===== src/rtl/snn_pkg.sv =====
// Shared types and constants for the SNN inference sequencer and its image unpacker.
package snn_pkg;

   localparam int NUM_BYTES  = 98;
   localparam int INPUT_BITS = 784;
   localparam int ADDR_W     = $clog2(INPUT_BITS);
   localparam int BYTE_CNT_W = $clog2(NUM_BYTES);

   localparam logic [7:0] ASCII_ZERO = 8'h30;
   localparam logic [7:0] ASCII_ERR  = 8'h3F;

   typedef enum logic [2:0] {
      WAIT_BYTE,
      UNPACK,
      START,
      WAIT_DONE,
      TX_REQ,
      TX_WAIT
   } seq_state_e;

endpackage


===== src/rtl/snn_unpack.sv =====
// Serialises each image byte LSB-first into input-RAM writes at address 8*byte_cnt + bit_cnt.
module snn_unpack
   import snn_pkg::*;
(
   input  logic              clk,
   input  logic              rst_n,
   input  logic              load,
   input  logic [7:0]        data,
   input  logic              step,
   input  logic              clr,
   output logic [ADDR_W-1:0] addr,
   output logic              bit_d,
   output logic              byte_done,
   output logic              last_byte
);

   localparam logic [BYTE_CNT_W-1:0] LAST_BYTE = BYTE_CNT_W'(NUM_BYTES - 1);

   logic [7:0]            shift;
   logic [2:0]            bit_cnt;
   logic [BYTE_CNT_W-1:0] byte_cnt;

   // NOTE: non-blocking assignments so every flop samples the pre-edge value of the others.
   always_ff @(posedge clk or negedge rst_n) begin
      if (!rst_n) begin
         shift    <= '0;
         bit_cnt  <= '0;
         byte_cnt <= '0;
      end else if (load) begin
         shift   <= data;
         bit_cnt <= '0;
      end else if (step) begin
         shift   <= {1'b0, shift[7:1]};
         bit_cnt <= bit_cnt + 3'd1;
         if (byte_done) byte_cnt <= last_byte ? '0 : byte_cnt + 1'b1;
      end else if (clr) begin
         byte_cnt <= '0;
      end
   end

   assign byte_done = (bit_cnt == 3'd7);
   assign last_byte = (byte_cnt == LAST_BYTE);
   assign addr      = {byte_cnt, bit_cnt};
   assign bit_d     = shift[0];

endmodule


===== config.mk =====
export PLATFORM = asap7
export DESIGN_NAME = snn_unpack
export DESIGN_NICKNAME = d
export VERILOG_FILES = /design/src/rtl/snn_pkg.sv /design/src/rtl/snn_unpack.sv
export SDC_FILE = /design/constraint.sdc
export NUM_CORES = 1
export LEC_CHECK = 0
export BUFFER_PORTS_ARGS = -buffer_cell BUFx2_ASAP7_75t_R
export CAP_MARGIN = 20
export CORE_MARGIN = 3
export CORE_UTILIZATION = 33
export CORNER = WC
export DETAILED_ROUTE_END_ITERATION = 10
export MAX_ROUTING_LAYER = M5
export PLACE_DENSITY = 0.62
export SETUP_SLACK_MARGIN = 20.0
export SYNTH_ARGS = -nofsm -noshare
export SYNTH_HDL_FRONTEND = slang
export SYNTH_SLANG_ARGS = --single-unit

===== constraint.sdc =====
# times in ps, capacitances in fF
create_clock -name clk -period 1210 [get_ports clk]
set_clock_uncertainty 15 [all_clocks]
set_input_delay 181.5 -clock clk [delete_from_list [all_inputs] [get_ports clk]]
set_output_delay 181.5 -clock clk [all_outputs]
set_load 2 [all_outputs]

===== asap7_excerpts/config.mk =====
# Excerpt of asap7/config.mk
# The design's config.mk overrides what is set with ?=.
export DONT_USE_CELLS          = *x1p*_ASAP7* *xp*_ASAP7*
export DONT_USE_CELLS          += SDF* ICG*
export IO_PLACER_H             ?= M4
export IO_PLACER_V             ?= M5
export MIN_ROUTING_LAYER       ?= M2
export MIN_CLK_ROUTING_LAYER   ?= M4
export MAX_ROUTING_LAYER       ?= M7

===== asap7_excerpts/tech.lef =====
# Excerpt of asap7/lef/asap7_tech_1x_201209.lef
LAYER M1
  TYPE ROUTING ;
  DIRECTION VERTICAL ;
  PITCH 0.036 ;
  WIDTH 0.018 ;
END M1
LAYER M2
  TYPE ROUTING ;
  DIRECTION HORIZONTAL ;
  WIDTH 0.018 ;
  PITCH 0.045 0.036 ;
END M2
LAYER M3
  TYPE ROUTING ;
  DIRECTION VERTICAL ;
  PITCH 0.036 ;
  WIDTH 0.018 ;
END M3
LAYER M4
  TYPE ROUTING ;
  DIRECTION HORIZONTAL ;
  PITCH 0.048 ;
  WIDTH 0.024 ;
END M4
LAYER M5
  TYPE ROUTING ;
  DIRECTION VERTICAL ;
  PITCH 0.048 ;
  WIDTH 0.024 ;
END M5
LAYER M6
  TYPE ROUTING ;
  DIRECTION HORIZONTAL ;
  PITCH 0.064 ;
  WIDTH 0.032 ;
END M6
LAYER M7
  TYPE ROUTING ;
  DIRECTION VERTICAL ;
  PITCH 0.064 ;
  WIDTH 0.032 ;
  TYPE ROUTING ;
  DIRECTION VERTICAL ;
END M7
# Excerpt of asap7/lef/asap7sc7p5t_28_R_1x_220121a.lef
SITE asap7sc7p5t
  CLASS CORE ;
  SIZE 0.054 BY 0.270 ;
END asap7sc7p5t

===== asap7_excerpts/setRC.tcl =====
# Excerpt of asap7/setRC.tcl
# kohm/um and fF/um, for estimates until the routed wires are extracted.
set_layer_rc -layer M2 -resistance 4.62311E-02 -capacitance 1.84542E-01
set_layer_rc -layer M3 -resistance 3.63251E-02 -capacitance 1.53955E-01
set_layer_rc -layer M4 -resistance 2.03083E-02 -capacitance 1.89434E-01
set_layer_rc -layer M5 -resistance 1.93005E-02 -capacitance 1.71593E-01
set_layer_rc -layer M6 -resistance 1.18619E-02 -capacitance 1.76146E-01
set_layer_rc -layer M7 -resistance 1.25311E-02 -capacitance 1.47030E-01
set_wire_rc -signal -resistance 3.23151E-02 -capacitance 1.73323E-01
set_wire_rc -clock -resistance 5.13971E-02 -capacitance 1.44549E-01

===== asap7_excerpts/cells.lib =====
/* Parts of the Liberty data used for synthesis and timing (excerpt, values as in the source). It
   holds, for a selection of cell families, the type with the most total area after synthesis of run
   1. It also covers part of the worst setup path after layout of run 1. Some of that path's arcs
   have their delay table, in full. Units and nominal conditions, the same in each file, are given
   once. Other cells, attributes and tables are omitted. */
/* asap7/lib/NLDM/asap7sc7p5t_AO_RVT_SS_nldm_211120.lib.gz */
library (asap7sc7p5t_AO_RVT_SS_nldm_211120) {
  delay_model : table_lookup;
  capacitive_load_unit (1,ff);
  leakage_power_unit : "1pW";
  time_unit : "1ps";
  voltage_unit : "1V";
  nom_temperature : 100;
  nom_voltage : 0.63;
  operating_conditions (PVT_0P63V_100C) {
    process : 1;
    temperature : 100;
    voltage : 0.63;
  }
  cell (AO21x1_ASAP7_75t_R) {
    area : 0.08748;
    leakage_power () {
      value : 1595.57;
    }
    pin (Y) {
      direction : output;
      function : "(A1 * A2) + (B)";
    }
    pin (A1) {
      direction : input;
      capacitance : 0.514506;
    }
    pin (A2) {
      direction : input;
      capacitance : 0.528252;
    }
    pin (B) {
      direction : input;
      capacitance : 0.529141;
    }
  }
}
/* asap7/lib/NLDM/asap7sc7p5t_INVBUF_RVT_SS_nldm_220122.lib.gz */
library (asap7sc7p5t_INVBUF_RVT_SS_nldm_211120) {
  lu_table_template (delay_template_7x7_x1) {
    variable_1 : input_net_transition;
    variable_2 : total_output_net_capacitance;
  }
  cell (BUFx2_ASAP7_75t_R) {
    area : 0.0729;
    pin (Y) {
      direction : output;
      function : "A";
      timing () {
        related_pin : "A";
        timing_sense : positive_unate;
        timing_type : combinational;
        cell_rise (delay_template_7x7_x1) {
          index_1 ("5, 10, 20, 40, 80, 160, 320");
          index_2 ("1.44, 2.88, 5.76, 11.52, 23.04, 46.08, 92.16");
          values ( \
            "24.4071, 29.7048, 39.3654, 58.0474, 95.0163, 168.819, 316.285", \
            "26.3042, 31.6256, 41.1868, 59.9505, 96.839, 170.67, 318.201", \
            "29.897, 35.1704, 44.8399, 63.53, 100.531, 174.337, 321.807", \
            "36.702, 41.9959, 51.6744, 70.2806, 107.291, 181.112, 328.579", \
            "46.8935, 52.3365, 62.1418, 80.8792, 117.768, 191.583, 339.081", \
            "60.9308, 66.7068, 76.5867, 95.437, 132.318, 205.994, 353.48", \
            "79.8397, 86.3696, 96.8407, 115.442, 152.355, 226.391, 373.977" \
          );
        }
      }
    }
    pin (A) {
      direction : input;
      capacitance : 0.5065;
    }
  }
}
/* asap7/lib/NLDM/asap7sc7p5t_OA_RVT_SS_nldm_211120.lib.gz */
library (asap7sc7p5t_OA_RVT_SS_nldm_211120) {
  cell (OA211x2_ASAP7_75t_R) {
    area : 0.11664;
    leakage_power () {
      value : 2244.72;
    }
    pin (Y) {
      direction : output;
      function : "(A1 * B * C) + (A2 * B * C)";
    }
    pin (A1) {
      direction : input;
      capacitance : 0.452518;
    }
    pin (A2) {
      direction : input;
      capacitance : 0.481403;
    }
    pin (B) {
      direction : input;
      capacitance : 0.364942;
    }
    pin (C) {
      direction : input;
      capacitance : 0.375156;
    }
  }
}
/* asap7/lib/NLDM/asap7sc7p5t_SEQ_RVT_SS_nldm_220123.lib */
library (asap7sc7p5t_SEQ_RVT_SS_nldm_220123) {
  lu_table_template (delay_template_7x7) {
    variable_1 : input_net_transition;
    variable_2 : total_output_net_capacitance;
  }
  cell (DFFASRHQNx1_ASAP7_75t_R) {
    area : 0.37908;
    leakage_power () {
      value : 4004.39;
    }
    pin (QN) {
      direction : output;
      function : "IQN";
      timing () {
        related_pin : "CLK";
        timing_sense : non_unate;
        timing_type : rising_edge;
        cell_fall (delay_template_7x7) {
          index_1 ("5, 10, 20, 40, 80, 160, 320");
          index_2 ("0.72, 1.44, 2.88, 5.76, 11.52, 23.04, 46.08");
          values ( \
            "80.3453, 89.6984, 103.894, 124.444, 157.11, 215.258, 327.35", \
            "82.1774, 91.5516, 105.75, 126.286, 158.988, 217.08, 329.112", \
            "85.879, 95.2297, 109.433, 129.978, 162.66, 220.817, 332.963", \
            "92.7843, 102.134, 116.347, 136.878, 169.595, 227.733, 339.94", \
            "103.8, 113.186, 127.4, 147.952, 180.674, 238.76, 350.848", \
            "119.48, 128.851, 143.06, 163.615, 196.357, 254.443, 366.515", \
            "141.763, 151.05, 165.217, 185.76, 218.484, 276.574, 388.898" \
          );
        }
      }
    }
    pin (CLK) {
      direction : input;
      capacitance : 0.433982;
    }
    pin (D) {
      direction : input;
      capacitance : 0.527811;
    }
    pin (RESETN) {
      direction : input;
      capacitance : 0.704025;
    }
    pin (SETN) {
      direction : input;
      capacitance : 1.02641;
    }
    ff (IQN,IQNN) {
      clear : "!SETN";
      clocked_on : "CLK";
      next_state : "!D";
      preset : "!RESETN";
    }
  }
}
/* asap7/lib/NLDM/asap7sc7p5t_SIMPLE_RVT_SS_nldm_211120.lib.gz */
library (asap7sc7p5t_SIMPLE_RVT_SS_nldm_211120) {
  lu_table_template (delay_template_7x7_x1) {
    variable_1 : input_net_transition;
    variable_2 : total_output_net_capacitance;
  }
  cell (NAND2x1_ASAP7_75t_R) {
    area : 0.08748;
    leakage_power () {
      value : 1019.9;
    }
    pin (Y) {
      direction : output;
      function : "(!A) + (!B)";
    }
    pin (A) {
      direction : input;
      capacitance : 0.924899;
    }
    pin (B) {
      direction : input;
      capacitance : 0.924444;
    }
  }
  cell (OR4x2_ASAP7_75t_R) {
    area : 0.11664;
    pin (Y) {
      direction : output;
      function : "(A) + (B) + (C) + (D)";
      timing () {
        related_pin : "D";
        timing_sense : positive_unate;
        timing_type : combinational;
        cell_fall (delay_template_7x7_x1) {
          index_1 ("5, 10, 20, 40, 80, 160, 320");
          index_2 ("1.44, 2.88, 5.76, 11.52, 23.04, 46.08, 92.16");
          values ( \
            "70.5259, 77.8506, 89.2676, 107.513, 138.646, 196.031, 308.098", \
            "71.624, 78.9648, 90.3774, 108.695, 139.78, 197.124, 309.219", \
            "73.4772, 80.8113, 92.2387, 110.545, 141.662, 198.991, 311.07", \
            "76.6052, 83.9316, 95.3649, 113.635, 144.793, 202.13, 314.197", \
            "82.3761, 89.707, 101.082, 119.359, 150.543, 207.926, 319.977", \
            "90.5438, 98.1968, 110.003, 128.735, 160.209, 217.711, 329.719", \
            "102.34, 110.359, 122.743, 142.37, 174.654, 232.854, 345.118" \
          );
        }
      }
    }
    pin (A) {
      direction : input;
      capacitance : 0.552405;
    }
    pin (B) {
      direction : input;
      capacitance : 0.507768;
    }
    pin (C) {
      direction : input;
      capacitance : 0.505396;
    }
    pin (D) {
      direction : input;
      capacitance : 0.523285;
    }
  }
}

# Yosys cells after proc, flatten, opt, wreduce, memory -nomap -nowiden

Index checks and enable logic that the tools add are counted.

Add/sub/neg operators: 2
$mul: 0
Div/mod/pow operators: 0
$lt $le $gt $ge: 0
Equal/unequal tests: 3
Shift-type cells: 0
Multiplexer cells: 8
Bitwise operators: 1
Reduce and logical (&&, ||, !) cells: 3

Operators with widths:

| cell                                                            | number |
|---|---|
| 7-bit 2-to-1 mux                                                | 4 |
| 8-bit 2-to-1 mux                                                | 2 |
| 7-bit by 1-bit adder with 7-bit output, second input constant   | 1 |
| 7-bit == test, second input constant                            | 1 |
| 3-bit 2-to-1 mux                                                | 2 |
| 2-bit nonzero test                                              | 2 |
| 3-bit by 1-bit adder with 3-bit output, second input constant   | 1 |
| 3-bit == test, second input constant                            | 1 |
| 3-bit AND reduction                                             | 1 |
| 2-bit by 1-bit != test with 1-bit output, second input constant | 1 |
| 1-bit NOT                                                       | 1 |

Register bits: 18
Latch bits: 0
Memory bits (writable): 0
Bits in read-only memories: 0
Bits of input ports: 13
Memories: 0

# Logic depth before layout (Yosys ltp)

Gate-level depths: netlist of run 1.

Word-level depth: 4
Depth in mapped cells: 7
Depth with buffers taken out: 5

# Worst setup path after synthesis of run 1

Ideal clock, no wire load.

Path kind: input-to-reg
From: in step
To: reg byte_cnt[1]
Setup time: 10.6 ps
Arrival time: 421.7 ps
Data required time: 1184.4 ps
Setup slack: 762.7 ps
Cell stages on the path: 7
Cell sequence: INVx5 > OR2x2 > BUFx6f > AO21x2 > OR2x2 > OA211x2 > BUFx6f

Longest elaborated chain between the ends: 2
Elaborated cells between the ends (all ways): 4
Classes of those cells: eq/ne: 1; mux: 1; reduce/logical: 2

RTL lines:

| item                                                                                            | RTL line         | source |
|---|---|---|
| start: declaration                                                                              | snn_unpack.sv:9  | `input logic step,` |
| 2-bit by 1-bit != test with 1-bit output (no line) / 2-bit nonzero test (equally long branches) | n/a              |  |
| 3-bit AND reduction (no line)                                                                   | n/a              |  |
| end signal: assignment                                                                          | snn_unpack.sv:35 | `if (byte_done) byte_cnt <= last_byte ? '0 : byte_cnt + 1'b1;` |
| end: declaration                                                                                | snn_unpack.sv:21 | `logic [BYTE_CNT_W-1:0] byte_cnt;` |

Several ways; a longest one is shown, not always the timed one.
A chain may end at the register's enable or synchronous reset.

# Worst setup path after layout of run 1

From: reg byte_cnt[0]
To: out last_byte

Longest elaborated chain between the ends: 1

RTL lines:

| item             | RTL line         | source |
|---|---|---|
| 7-bit == test    | snn_unpack.sv:42 | `assign last_byte = (byte_cnt == LAST_BYTE);` |
| end: declaration | snn_unpack.sv:14 | `output logic last_byte` |

No other way between the ends.

# The excerpt's cells in the synthesized netlist of run 1

Cells by type:

| cell type                     | number | total area (um^2) |
|---|---|---|
| DFFASRHQNx1                   | 18     | 6.823 |
| OA211x2                       | 10     | 1.166 |
| AO21x1                        | 11     | 0.962 |
| NAND2x1                       | 9      | 0.787 |
| BUFx2                         | 3      | 0.219 |
| OR4x2                         | 1      | 0.117 |
| types not in the excerpt (19) | 53     | 4.505 |
| all cells                     | 105    | 14.580 |

# Cell delays on the worst setup path of the routed design of run 1

With extracted wires. A load is pins plus wire; the timer also models wire resistance, so a delay can differ from the table's value at that load.

Path kind: reg-to-output
Launch clock arrival: 65.4 ps

Arcs:

| cell type   | pins      | edges        | input wire delay (ps) | input slew (ps) | output load (fF) | cell delay (ps) |
|---|---|---|---|---|---|---|
| DFFASRHQNx1 | CLK to QN | rise to fall | 0.0                   | 47.3            | 4.49             | 129.5 |
| OR4x2       | D to Y    | fall to fall | 0.4                   | 79.0            | 1.63             | 83.2 |
| NOR2x1      | A to Y    | fall to rise | 0.1                   | 28.8            | 0.61             | 19.3 |
| BUFx2       | A to Y    | rise to rise | 0.0                   | 18.5            | 2.33             | 32.5 |

Arrival time: 330.7 ps
Data required time: 1013.5 ps
Setup slack: 682.8 ps

==> key figures, run 1 <==
Global route
  – Number of global-route vias before repair: 1007
  – Grt total ovfl: 0
  – Total GRT Usage: 0.0316
  – First-pass GRT wire length: between 500 and 600 um
  – Pin count of the biggest net entering global routing: 19

Critical path
  – Worst path top cell family by delay: flip-flops
  – Max FO, Critical Path: 6
  – Crit path buf inv count: 1
  – Worst Path Class, Setup: flop to output pin
  – Crit. End Element: output pin
  – Worst EP required: 1014 ps
  – Critical path, cell by cell: OR4x2 -> NOR2x1 -> BUFx2
  – Critical path arrival: 331 ps
  – CP max-delay cell: DFFASRHQNx1
  – Critical Path Max Stage Delay: ~130 ps
  – Startpoint type of the worst setup path: flop

Timing
  – Worst-Margin Slew: 123 ps
  – Final Slew Violations: 0
  – RSZ-0062 raised after global routing: no
  – Final setup TNS: 0 ps
  – Fmax: between 1.5 and 2 GHz
  – Fin crit share: 0.436
  – Slew headroom: 0.616
  – Endpoints failing hold: 0
  – Hold WS: 85.4 ps
  – Clock period minus worst slack: roughly 530 ps
  – Final setup fails: 0

Synthesis
  – Yosys top cell by area: DFFASRHQNx1
  – Asr flop ratio synth: 1.00
  – Syn_area_per_cell: 0.139 um2
  – Primary FF master, synth: DFFASRHQNx1
  – Most frequent cell after synthesis: DFFASRHQNx1
  – Top cells by count, synth: 18 x DFFASRHQNx1, 17 x INVx1, 11 x AO21x1
  – Post-Syn Instances: approximately 110
  – Syn. warnings: 1
  – FF+latch count, synth: 18
  – Yosys top cell area share: 0.468
  – Unique cell type count in the Yosys netlist: 25
  – Top post-synthesis cells by area: DFFASRHQNx1 47%, OA211x2 8.0%, AO21x1 6.6%
  – Sequential share of the synthesized area: 0.468
  – Synth Cell Area: 14.6 um2

Routing
  – WL/cell: 1.67 um
  – Post-route DRC: 0
  – DRT iter0 DRCs: 24
  – Drt pass-1 iters: 4
  – Post-DRT Antenna Nets: 0
  – Total wire length: between 300 and 400 um
  – Vias: around 1100
  – Routed vias/inst: approximately 5.6

Place
  – GP Congestion: 0.522
  – Input/output buffers: 25
  – Hpwl dp: 262 um

Floorplan
  – Row count: 23
  – Core Footprint: 40.9 um2
  – Die H: roughly 13 um
  – Ports: 26
  – Die area: 160 um2
  – Initial Utilization: 0.356
  – Horiz. Die Dim: 12.6 um

Layout
  – Filler instances: approximately 240
  – Layout area overhead: 24.1%
  – Final net count: 159
  – Storage cell area: 6.82 um2
  – Antenna cells: 0
  – Final Core Density: 0.442
  – Share of layout cells above drive strength 1: 0.354
  – Area of the multi-input gates: about 6.2 um2

Clock tree
  – CTS sink count: 18
  – Clock latency on the worst-skew pair: between 60 and 70 ps
  – Clock-pin slew on the worst setup and hold paths: 47 ps
  – Clk buf depth: 2
  – Setup Buffers After CTS: 0
  – H-tree levels: 1
  – CTS Root Cell: BUFx2
  – Cts hold-fix bufs: 0
  – Post-CTS sizing: 0
  – CTS buffer count: 3
  – TritonCTS clock tree: built

Pwr
  – Power per cell area: approximately 1300 nW/um2
  – Maximum vdd ir drop: 0.409 mV
  – Cell leakage power: 176 nW

Run
  – Max-Cap Viols: 0

Hold path
  – Tightest Hold Check Type: flop to flop

Outcome
  – Status: finished clean
==> power breakdown <==
group	internal, mW	switching [mW]
Clock	0.00201	0.00409
Sequential	0.0108	0.000729
Combinational	0.00254	0.00275
==> area by class of cell <==
cell class                      count  area share
Sequential cell                    18       0.377
Multi-Input combinational cell     61       0.342
Inverter                           19      0.0500
Tie cell                           18      0.0435
Tap cell                           46      0.0741
Clock buffer                        3      0.0121
Timing Repair Buffer               25       0.101
==> metrics by stage <==
step                setup slack, ps  instances  power (mW)  area (um2)
floorplan                       763        122      0.0158        15.3
global placement                705        187      0.0173        17.9
detailed placement              699        187      0.0174        17.9
CTS                             681        190      0.0233        18.1
global route                    671        190      0.0240        18.1
finish                          683        190      0.0231        18.1
==> sequential cells by signal, indices dropped and copies added (netlist names) <==
register,cells
bit_cnt,3
byte_cnt,7
shift,8
==> logic make-up after synthesis <==
kind of cell | Yosys count | share of synthesized area
DFF | 18 | 0.468
xor gates and xnor gates | 3 | 0.0340
and+or+nand+nor | 28 | 0.172
buffers and inverters | 25 | 0.104
other | 1 | 0.00300
AOI/OAI and AO/OA | 30 | 0.219
==> layout by cell type (no fill, tap or decap), types with 2 or more instances in the layout <==
cell type    synthesis  layout
AND2x2               3       3
AND3x1               4       4
AO21x1              11      11
BUFx2                3      28
DFFASRHQNx1         18      18
INVx1               17      17
NAND2x1              9       9
NOR2x1               2       2
OA211x2             10      10
OA21x2               2       2
OAI21x1              4       4
OR2x2                2       2
OR3x1                5       5
OR4x1                2       2
TIEHIx1              1      18
XNOR2x2              2       2
==> layer usage <==
metal,up-vias,routed length (um),GRT usage,part of all wire
M1,404,-,-,-
M2,586,127,0.0493,0.40
M3,47,143,0.0436,0.45
M4,18,35,0.0164,0.11
M5,0,11,0.00972,0.035
M6,0,0,-,0
M7,-,0,-,0
==> path summary, 6_finish.rpt <==
| path | startpoint | to | slack (ps) | cells after the start |
|---|---|---|---|---|
| worst max-delay path | byte_cnt[0] | last_byte | 683 | 3 |
| worst min-delay path | byte_cnt[5] | byte_cnt[5] | 85 | 1 |
| worst max register to register | byte_cnt[0] | byte_cnt[6] | 797 | 5 |
| worst min register to register | byte_cnt[5] | byte_cnt[5] | 85 | 1 |
| max in group asynchronous | rst_n | shift[0] | 1038 | 1 |
| min in group asynchronous | rst_n | byte_cnt[6] | 106 | 1 |
No activity file was read; power rests on OpenSTA's default activity.
==> inputs of run 2 (changes only) <==
--- a/config.mk
+++ b/config.mk
@@ -5,6 +5,7 @@
 export SDC_FILE = /design/constraint.sdc
 export NUM_CORES = 1
 export LEC_CHECK = 0
+export ABC_AREA = 1
 export BUFFER_PORTS_ARGS = -buffer_cell BUFx2_ASAP7_75t_R
 export CAP_MARGIN = 20
 export CORE_MARGIN = 3
@@ -12,7 +13,7 @@
 export CORNER = WC
 export DETAILED_ROUTE_END_ITERATION = 10
 export MAX_ROUTING_LAYER = M5
-export PLACE_DENSITY = 0.62
+export PLACE_DENSITY = 0.61
 export SETUP_SLACK_MARGIN = 20.0
 export SYNTH_ARGS = -nofsm -noshare
 export SYNTH_HDL_FRONTEND = slang
==> constraint.sdc (replaced) <==
# times in ps, capacitances in fF
create_clock -name clk -period 510 [get_ports clk]
set_clock_uncertainty 15 [all_clocks]
set_input_delay 76.5 -clock clk [delete_from_list [all_inputs] [get_ports clk]]
set_output_delay 76.5 -clock clk [all_outputs]
set_load 2 [all_outputs]
==> key figures, run 2 <==
Routing
  – Post-DRT Antenna Nets: 0 (unchanged)
  – Vias: 1106 (was 1055)
  – Post-route DRC: 0 (unchanged)
  – DRT M2 WL: 124 um (was 127 um)
  – WL/cell: 1.64 um (was 1.67 um)
  – Total wire length: 341 um (was 318 um)
  – WL M4: 44 um (was 35 um)
  – M3 WL: 162 um (was 143 um)
  – Drt pass-1 iters: 4 (unchanged)
  – Top Metal Used: M5 (unchanged)
  – Routed vias/inst: 5.32 (was 5.55)
  – DRT iter0 DRCs: 36 (was 24)

Critical path
  – Crit-path most repeated cell: NAND2x1
  – Worst Path Class, Setup: flop to output pin (unchanged)
  – Worst path top cell family by delay: flip-flops (unchanged)
  – Crit. End Element: output pin (unchanged)
  – Crit path buf inv count: 2 (was 1)
  – CP max-delay cell: DFFASRHQNx1 (unchanged)
  – Startpoint type of the worst setup path: flop (unchanged)
  – Critical path, cell by cell: NAND2x1 -> NOR2x1 -> NAND2x1 -> INVx1 -> BUFx2 (was OR4x2 -> NOR2x1 -> BUFx2)
  – Max FO, Critical Path: 6 (unchanged)
  – Worst EP required: 419 ps (was 1014 ps)
  – Critical path arrival: 355 ps (was 331 ps)
  – Critical Path Max Stage Delay: 138 ps (was 130 ps)

Synthesis
  – FF+latch count, synth: 18 (unchanged)
  – Unique cell type count in the Yosys netlist: 23 (was 25)
  – Asr flop ratio synth: 1.00 (unchanged)
  – Sequential share of the synthesized area: 0.417 (was 0.468)
  – Post-Syn Instances: 119 (was 105)
  – Primary FF master, synth: DFFASRHQNx1 (unchanged)
  – Top post-synthesis cells by area: DFFASRHQNx1 42%, INVx1 6.7%, AO22x1 6.4% (was DFFASRHQNx1 47%, OA211x2 8.0%, AO21x1 6.6%)
  – Top cells by count, synth: 25 x INVx1, 18 x DFFASRHQNx1, 11 x AO21x1, 11 x NOR2x1, 9 x NAND2x1 (was 18 x DFFASRHQNx1, 17 x INVx1, 11 x AO21x1)
  – Yosys top cell by area: DFFASRHQNx1 (unchanged)
  – Yosys top cell area share: 0.417 (was 0.468)
  – Syn_area_per_cell: 0.138 um2 (was 0.139 um2)
  – Synth Cell Area: 16.4 um2 (was 14.6 um2)
  – Syn. warnings: 1 (unchanged)
  – Most frequent cell after synthesis: INVx1 (was DFFASRHQNx1)

Layout
  – Share of layout cells above drive strength 1: 0.253 (was 0.354)
  – Most used cells in the layout excluding fill and tap cells: 28 x BUFx2, 25 x INVx1, 18 x DFFASRHQNx1, 18 x TIEHIx1 (was 28 x BUFx2, 18 x DFFASRHQNx1, 18 x TIEHIx1)
  – Reg with most FFs: shift (unchanged)
  – Commonest non-fill, non-tap cell in the layout: BUFx2 (unchanged)
  – Biggest regs: shift: 8 flops, byte_cnt: 7 flops, bit_cnt: 3 flops (unchanged)
  – Antenna cells: 0 (unchanged)
  – Layout area overhead: 22.2% (was 24.1%)
  – Final net count: 172 (was 159)
  – Post-route cell area: 20.0 um2 (was 18.1 um2)
  – Number of flip-flops under the largest register name: 8 (unchanged)

Global route
  – Number of global-route vias before repair: 1102 (was 1007)
  – First-pass GRT wire length: 543 um (was 502 um)
  – Grt total ovfl: 0 (unchanged)
  – Total GRT Usage: 0.0330 (was 0.0316)
  – Pin count of the biggest net entering global routing: 19 (unchanged)

Floorplan
  – Initial Utilization: 0.348 (was 0.356)
  – Die H: 13.0 um (was 12.6 um)
  – Horiz. Die Dim: 13.0 um (was 12.6 um)
  – Ports: 26 (unchanged)
  – Row count: 25 (was 23)
  – Core Footprint: 47.0 um2 (was 40.9 um2)
  – Die area: 170 um2 (was 160 um2)

Place
  – GP Congestion: 0.572 (was 0.522)
  – Hpwl dp: 284 um (was 262 um)
  – Placement Setup Slack: 86.9 ps (was 699 ps)
  – Input/output buffers: 25 (unchanged)
  – Area post-placement: 19.6 um2 (was 17.9 um2)

Clock tree
  – Clock-pin slew on the worst setup and hold paths: 48 ps (was 47 ps)
  – Post-CTS sizing: 0 (unchanged)
  – TritonCTS clock tree: built (unchanged)
  – CTS buffer count: 3 (unchanged)
  – Clock latency on the worst-skew pair: 66 ps (about the same)
  – Cts hold-fix bufs: 0 (unchanged)
  – Setup Buffers After CTS: 0 (unchanged)
  – CTS sink count: 18 (unchanged)
  – CTS Root Cell: BUFx2 (unchanged)
  – H-tree levels: 1 (unchanged)
  – Clk buf depth: 2 (unchanged)

Timing
  – Clock period minus worst slack: 447 ps
  – Slack of the critical path: 63.0 ps (was 683 ps)
  – Fin crit share: 0.876
  – Fmax: 2.24 GHz
  – Final Slew Violations: 0 (unchanged)
  – Worst-Margin Slew: 151 ps (was 123 ps)
  – Hold WS: 2.30 ps (was 85.4 ps)
  – Endpoints failing hold: 0 (unchanged)
  – Final setup fails: 0 (unchanged)
  – Slew headroom: 0.529 (was 0.616)
  – Final setup TNS: 0 ps (unchanged)
  – RSZ-0062 raised after global routing: no (unchanged)

Pwr
  – Sw Ratio: 0.324 (was 0.328)
  – P_sw: 0.0191 mW (was 0.00757 mW)
  – Maximum vdd ir drop: 0.756 mV (was 0.409 mV)
  – Reg power frac: 0.455 (was 0.500)
  – Power per cell area: 2950 nW/um2 (was 1280 nW/um2)
  – Cell leakage power: 189 nW (was 176 nW)
  – Gate power share: 0.208 (was 0.235)
  – P_int: 0.0397 mW (was 0.0153 mW)
  – Clock Power Share: 0.337 (was 0.264)

Run
  – Max-Cap Viols: 0 (unchanged)

Outcome
  – Status: finished clean (unchanged)

Hold path
  – Tightest Hold Check Type: input port to async pin (was flop to flop)
## run 2: changes by cell type after synthesis, moves of 4 or more
cell / before / now
NOR2x1: 2 / 11
OA211x2: 10 / 1
AO22x1: 0 / 8
INVx1: 17 / 25
AOI21x1: 1 / 6
OR3x1: 5 / 0
AND3x1: 4 / 0
NAND3x1: 0 / 4
## run 2: per-stage QoR
step / util / instances / total power [mW]
final: 0.425 / 208 / 0.0590
after global routing: 0.425 / 208 / 0.0617
after CTS: 0.425 / 208 / 0.0596
after detailed placement: 0.417 / 204 / 0.0400
after global placement: 0.417 / 204 / 0.0398
after floorplan: - / 136 / 0.0368
## run 2: worst register-to-register path: stages, from the launching register on
cell	delay, ps
DFFASRHQNx1	126
NOR2x1	60
NAND2x2	48
NOR2x1	32
INVx1	30
AOI21x1	24
AOI21x1	25
## run 2: power groups by stage
stage          combinational [mW]  clock (mW)  sequential (mW)
4_1_cts                    0.0125      0.0202           0.0269
2_1_floorplan             0.00967           0           0.0271
6_report                   0.0123      0.0199           0.0268
3_5_place_dp               0.0124           0           0.0276
3_3_place_gp               0.0123           0           0.0275
5_1_grt                    0.0132      0.0215           0.0270
## run 2: kinds of logic after synthesis
group | after synthesis | synth area share
compound gates | 35 | 0.235
buf+inv | 33 | 0.119
simple gates | 31 | 0.216
flops | 18 | 0.417
xor+xnor | 1 | 0.00980
other cells | 1 | 0.00267
## run 2: final cells by class
| cell class | instances | area (um2) |
|---|---|---|
| Tie cell | 18 | 0.787 |
| Sequential cell | 18 | 6.82 |
| Tap cell | 50 | 1.46 |
| Fill cell | 240 | 27.0 |
| Timing Repair Buffer | 25 | 1.82 |
| Multi-Input combinational cell | 67 | 7.55 |
| Inverter | 26 | 1.17 |
| Clock buffer | 4 | 0.394 |
## run 2: metal layers
layer  vias to the layer above  global-route usage
M1                         433                   -
M2                         613              0.0512
M3                          48              0.0474
M4                          12              0.0170
M5                           0             0.00843
M6                           0                   -
M7                           -                   -
## run 2: path summary, 6_finish.rpt
kind	from	cells past startpoint	slack, ps	to
max in group asynchronous	rst_n	1	442	byte_cnt[4]
hold reg to reg	byte_cnt[5]	1	81	byte_cnt[5]
min in group clk	data[2]	2	17	shift[2]
setup / recovery	byte_cnt[2]	5	63	last_byte
setup reg to reg	byte_cnt[0]	6	123	byte_cnt[5]
hold / removal	rst_n	1	2	shift[0]
==> inputs of run 3 (changes only) <==
--- a/config.mk
+++ b/config.mk
@@ -5,7 +5,7 @@
 export SDC_FILE = /design/constraint.sdc
 export NUM_CORES = 1
 export LEC_CHECK = 0
-export ABC_AREA = 1
+export ABC_AREA = 0
 export BUFFER_PORTS_ARGS = -buffer_cell BUFx2_ASAP7_75t_R
 export CAP_MARGIN = 20
 export CORE_MARGIN = 3
@@ -13,7 +13,7 @@
 export CORNER = WC
 export DETAILED_ROUTE_END_ITERATION = 10
 export MAX_ROUTING_LAYER = M5
-export PLACE_DENSITY = 0.61
+export PLACE_DENSITY = 0.62
 export SETUP_SLACK_MARGIN = 20.0
 export SYNTH_ARGS = -nofsm -noshare
 export SYNTH_HDL_FRONTEND = slang
==> key figures, run 3 (synthesis gave the netlist of run 1 again) <==
Routing
  – Post-DRT Antenna Nets: 0 (unchanged)
  – DRT iter0 DRCs: 25 (was 36)
  – Post-route DRC: 0 (unchanged)
  – Vias: 1035 (was 1106)
  – WL/cell: 1.59 um (was 1.64 um)
  – Total wire length: 305 um (was 341 um)
  – Drt pass-1 iters: 2 (was 4)
  – Routed vias/inst: 5.39 (was 5.32)

Critical path
  – Worst path top cell family by delay: flip-flops (unchanged)
  – R2R cell count: 5 (was 6)
  – Worst EP required: 419 ps (about the same)
  – RR Endpoint: byte_cnt[6] (was byte_cnt[5])
  – Worst Path Class, Setup: flop to output pin (unchanged)
  – Critical Path Max Stage Delay: 128 ps (was 138 ps)
  – Crit path buf inv count: 1 (was 2)
  – Max FO, Critical Path: 6 (unchanged)
  – Critical path, cell by cell: OR4x2 -> NOR2x1 -> BUFx2 (was NAND2x1 -> NOR2x1 -> NAND2x1 -> INVx1 -> BUFx2)
  – Crit. End Element: output pin (unchanged)
  – CP max-delay cell: DFFASRHQNx1 (unchanged)
  – Critical path arrival: 329 ps (was 355 ps)
  – R2r startpoint: byte_cnt[0] (unchanged)
  – Setup slack, reg-to-reg: 95 ps (was 123 ps)
  – Startpoint type of the worst setup path: flop (unchanged)

Timing
  – Final Slew Violations: 0 (unchanged)
  – RSZ-0062 raised after global routing: no (unchanged)
  – Slack of the critical path: 89.3 ps (was 63.0 ps)
  – Final setup TNS: 0 ps (unchanged)
  – Slew headroom: 0.617 (was 0.529)
  – Fmax: 2.38 GHz (was 2.24 GHz)
  – Hold WS: 13.7 ps (was 2.30 ps)
  – Clock period minus worst slack: 421 ps (was 447 ps)
  – Worst-Margin Slew: 123 ps (was 151 ps)
  – Final setup fails: 0 (unchanged)
  – Fin crit share: 0.825 (was 0.876)
  – Endpoints failing hold: 0 (unchanged)

Global route
  – Grt total ovfl: 0 (unchanged)
  – Total GRT Usage: 0.0307 (was 0.0330)
  – Number of global-route vias before repair: 951 (was 1102)
  – Pin count of the biggest net entering global routing: 19 (unchanged)
  – First-pass GRT wire length: 484 um (was 543 um)

Hold path
  – Hold Crit Start: data[3]
  – Worst hold path stage count: 2
  – WHS Endpoint: shift[3]
  – Tightest Hold Check Type: input port to flop (was input port to async pin)

Layout
  – Share of layout cells above drive strength 1: 0.363 (was 0.253)
  – Layout area overhead: 25.8% (was 22.2%)
  – Antenna cells: 0 (unchanged)
  – Final net count: 160 (was 172)
  – Most used cells in the layout excluding fill and tap cells: 29 x BUFx2, 18 x DFFASRHQNx1, 18 x TIEHIx1 (was 28 x BUFx2, 25 x INVx1, 18 x DFFASRHQNx1, 18 x TIEHIx1)
  – Commonest non-fill, non-tap cell in the layout: BUFx2 (unchanged)
  – Post-Layout Cell Count: 192 (was 208)
  – Number of flip-flops under the largest register name: 8 (unchanged)
  – Reg with most FFs: shift (unchanged)
  – Biggest regs: shift: 8 flops, byte_cnt: 7 flops, bit_cnt: 3 flops (unchanged)

Clock tree
  – Clock latency on the worst-skew pair: 67 ps (was 66 ps)
  – Clk buf depth: 2 (unchanged)
  – CTS buffer count: 3 (unchanged)
  – H-tree levels: 1 (unchanged)
  – Clock-pin slew on the worst setup and hold paths: 51 ps (was 48 ps)
  – CTS Root Cell: BUFx2 (unchanged)
  – TritonCTS clock tree: built (unchanged)
  – Post-CTS sizing: 0 (unchanged)
  – CTS sink count: 18 (unchanged)

Place
  – Hpwl dp: 252 um (was 284 um)
  – GP Congestion: 0.513 (was 0.572)
  – Placement Setup Slack: 103 ps (was 86.9 ps)
  – Inst Count DP: 187 (was 204)
  – Input/output buffers: 25 (unchanged)

Floorplan
  – Row count: 23 (was 25)
  – Initial Utilization: 0.356 (was 0.348)
  – Die area: 160 um2 (was 170 um2)
  – Die H: 12.6 um (was 13.0 um)
  – Ports: 26 (unchanged)
  – Horiz. Die Dim: 12.6 um (was 13.0 um)
  – Core Footprint: 40.9 um2 (was 47.0 um2)

Pwr
  – Maximum vdd ir drop: 0.998 mV (was 0.756 mV)
  – Cell leakage power: 180 nW (was 189 nW)
  – Total power: 0.0603 mW (was 0.0590 mW)
  – Power per cell area: 3290 nW/um2 (was 2950 nW/um2)

Outcome
  – Status: finished clean (unchanged)

Run
  – Max-Cap Viols: 0 (unchanged)
==> run 3: cell count changes in the layout (fill, tap and decap cells not counted), sizes merged, moves of 5 or more <==
cell	before	now
NOR2	11	2
OA211	1	10
INV	26	19
OR3	0	5
AOI21	6	1
AO22	8	0
==> run 3: cell type report <==
| type | instances | area [um2] |
|---|---|---|
| fillers | 221 | 22.6 |
| flip-flops and latches | 18 | 6.82 |
| multi-input cells | 61 | 6.20 |
| repair buffers | 26 | 1.90 |
| well taps | 46 | 1.34 |
| inverters | 19 | 0.904 |
| tie cells | 18 | 0.787 |
| clock buffers | 4 | 0.394 |
==> run 3: worst max path at each step <==
stage | start | endpoint | slack (ps) | cells past startpoint
after detailed placement | step | byte_cnt[5] | 103 | 6
after global routing | byte_cnt[0] | last_byte | 77 | 3
final | byte_cnt[0] | last_byte | 89 | 3
after floorplan | bit_cnt[0] | byte_cnt[1] | 96 | 7
after CTS | byte_cnt[0] | last_byte | 88 | 3
after global placement | step | byte_cnt[5] | 107 | 6
==> run 3: metal layers <==
layer / up-vias / global-route usage / routed length (um)
M1: 407 / - / -
M2: 559 / 0.0506 / 124
M3: 52 / 0.0394 / 128
M4: 17 / 0.0169 / 35
M5: 0 / 0.00972 / 15
M6: 0 / - / 0
M7: - / - / 0
==> run 3: per-stage QoR <==
| step | utilization | cell area (um2) |
|---|---|---|
| 2_1_floorplan | - | 15.3 |
| 3_3_place_gp | 0.437 | 17.9 |
| 3_5_place_dp | 0.437 | 17.9 |
| 4_1_cts | 0.447 | 18.3 |
| 5_1_grt | 0.448 | 18.3 |
| 6_report | 0.448 | 18.3 |
==> run 3: power by group <==
group | internal [mW] | leakage (nW) | switching, mW | total [mW]
registers | 0.0256 | 38.9 | 0.00171 | 0.0273
clock network | 0.00988 | 6.13 | 0.0103 | 0.0202
logic | 0.00611 | 135 | 0.00655 | 0.0128
total | 0.0415 | 180 | 0.0186 | 0.0603
==> run 3: timing repair <==
item	CTS	global route
setup buffers	0	0
endpoints found under the hold margin	0	8
endpoints found under the setup margin	0	0
hold buffers	0	1
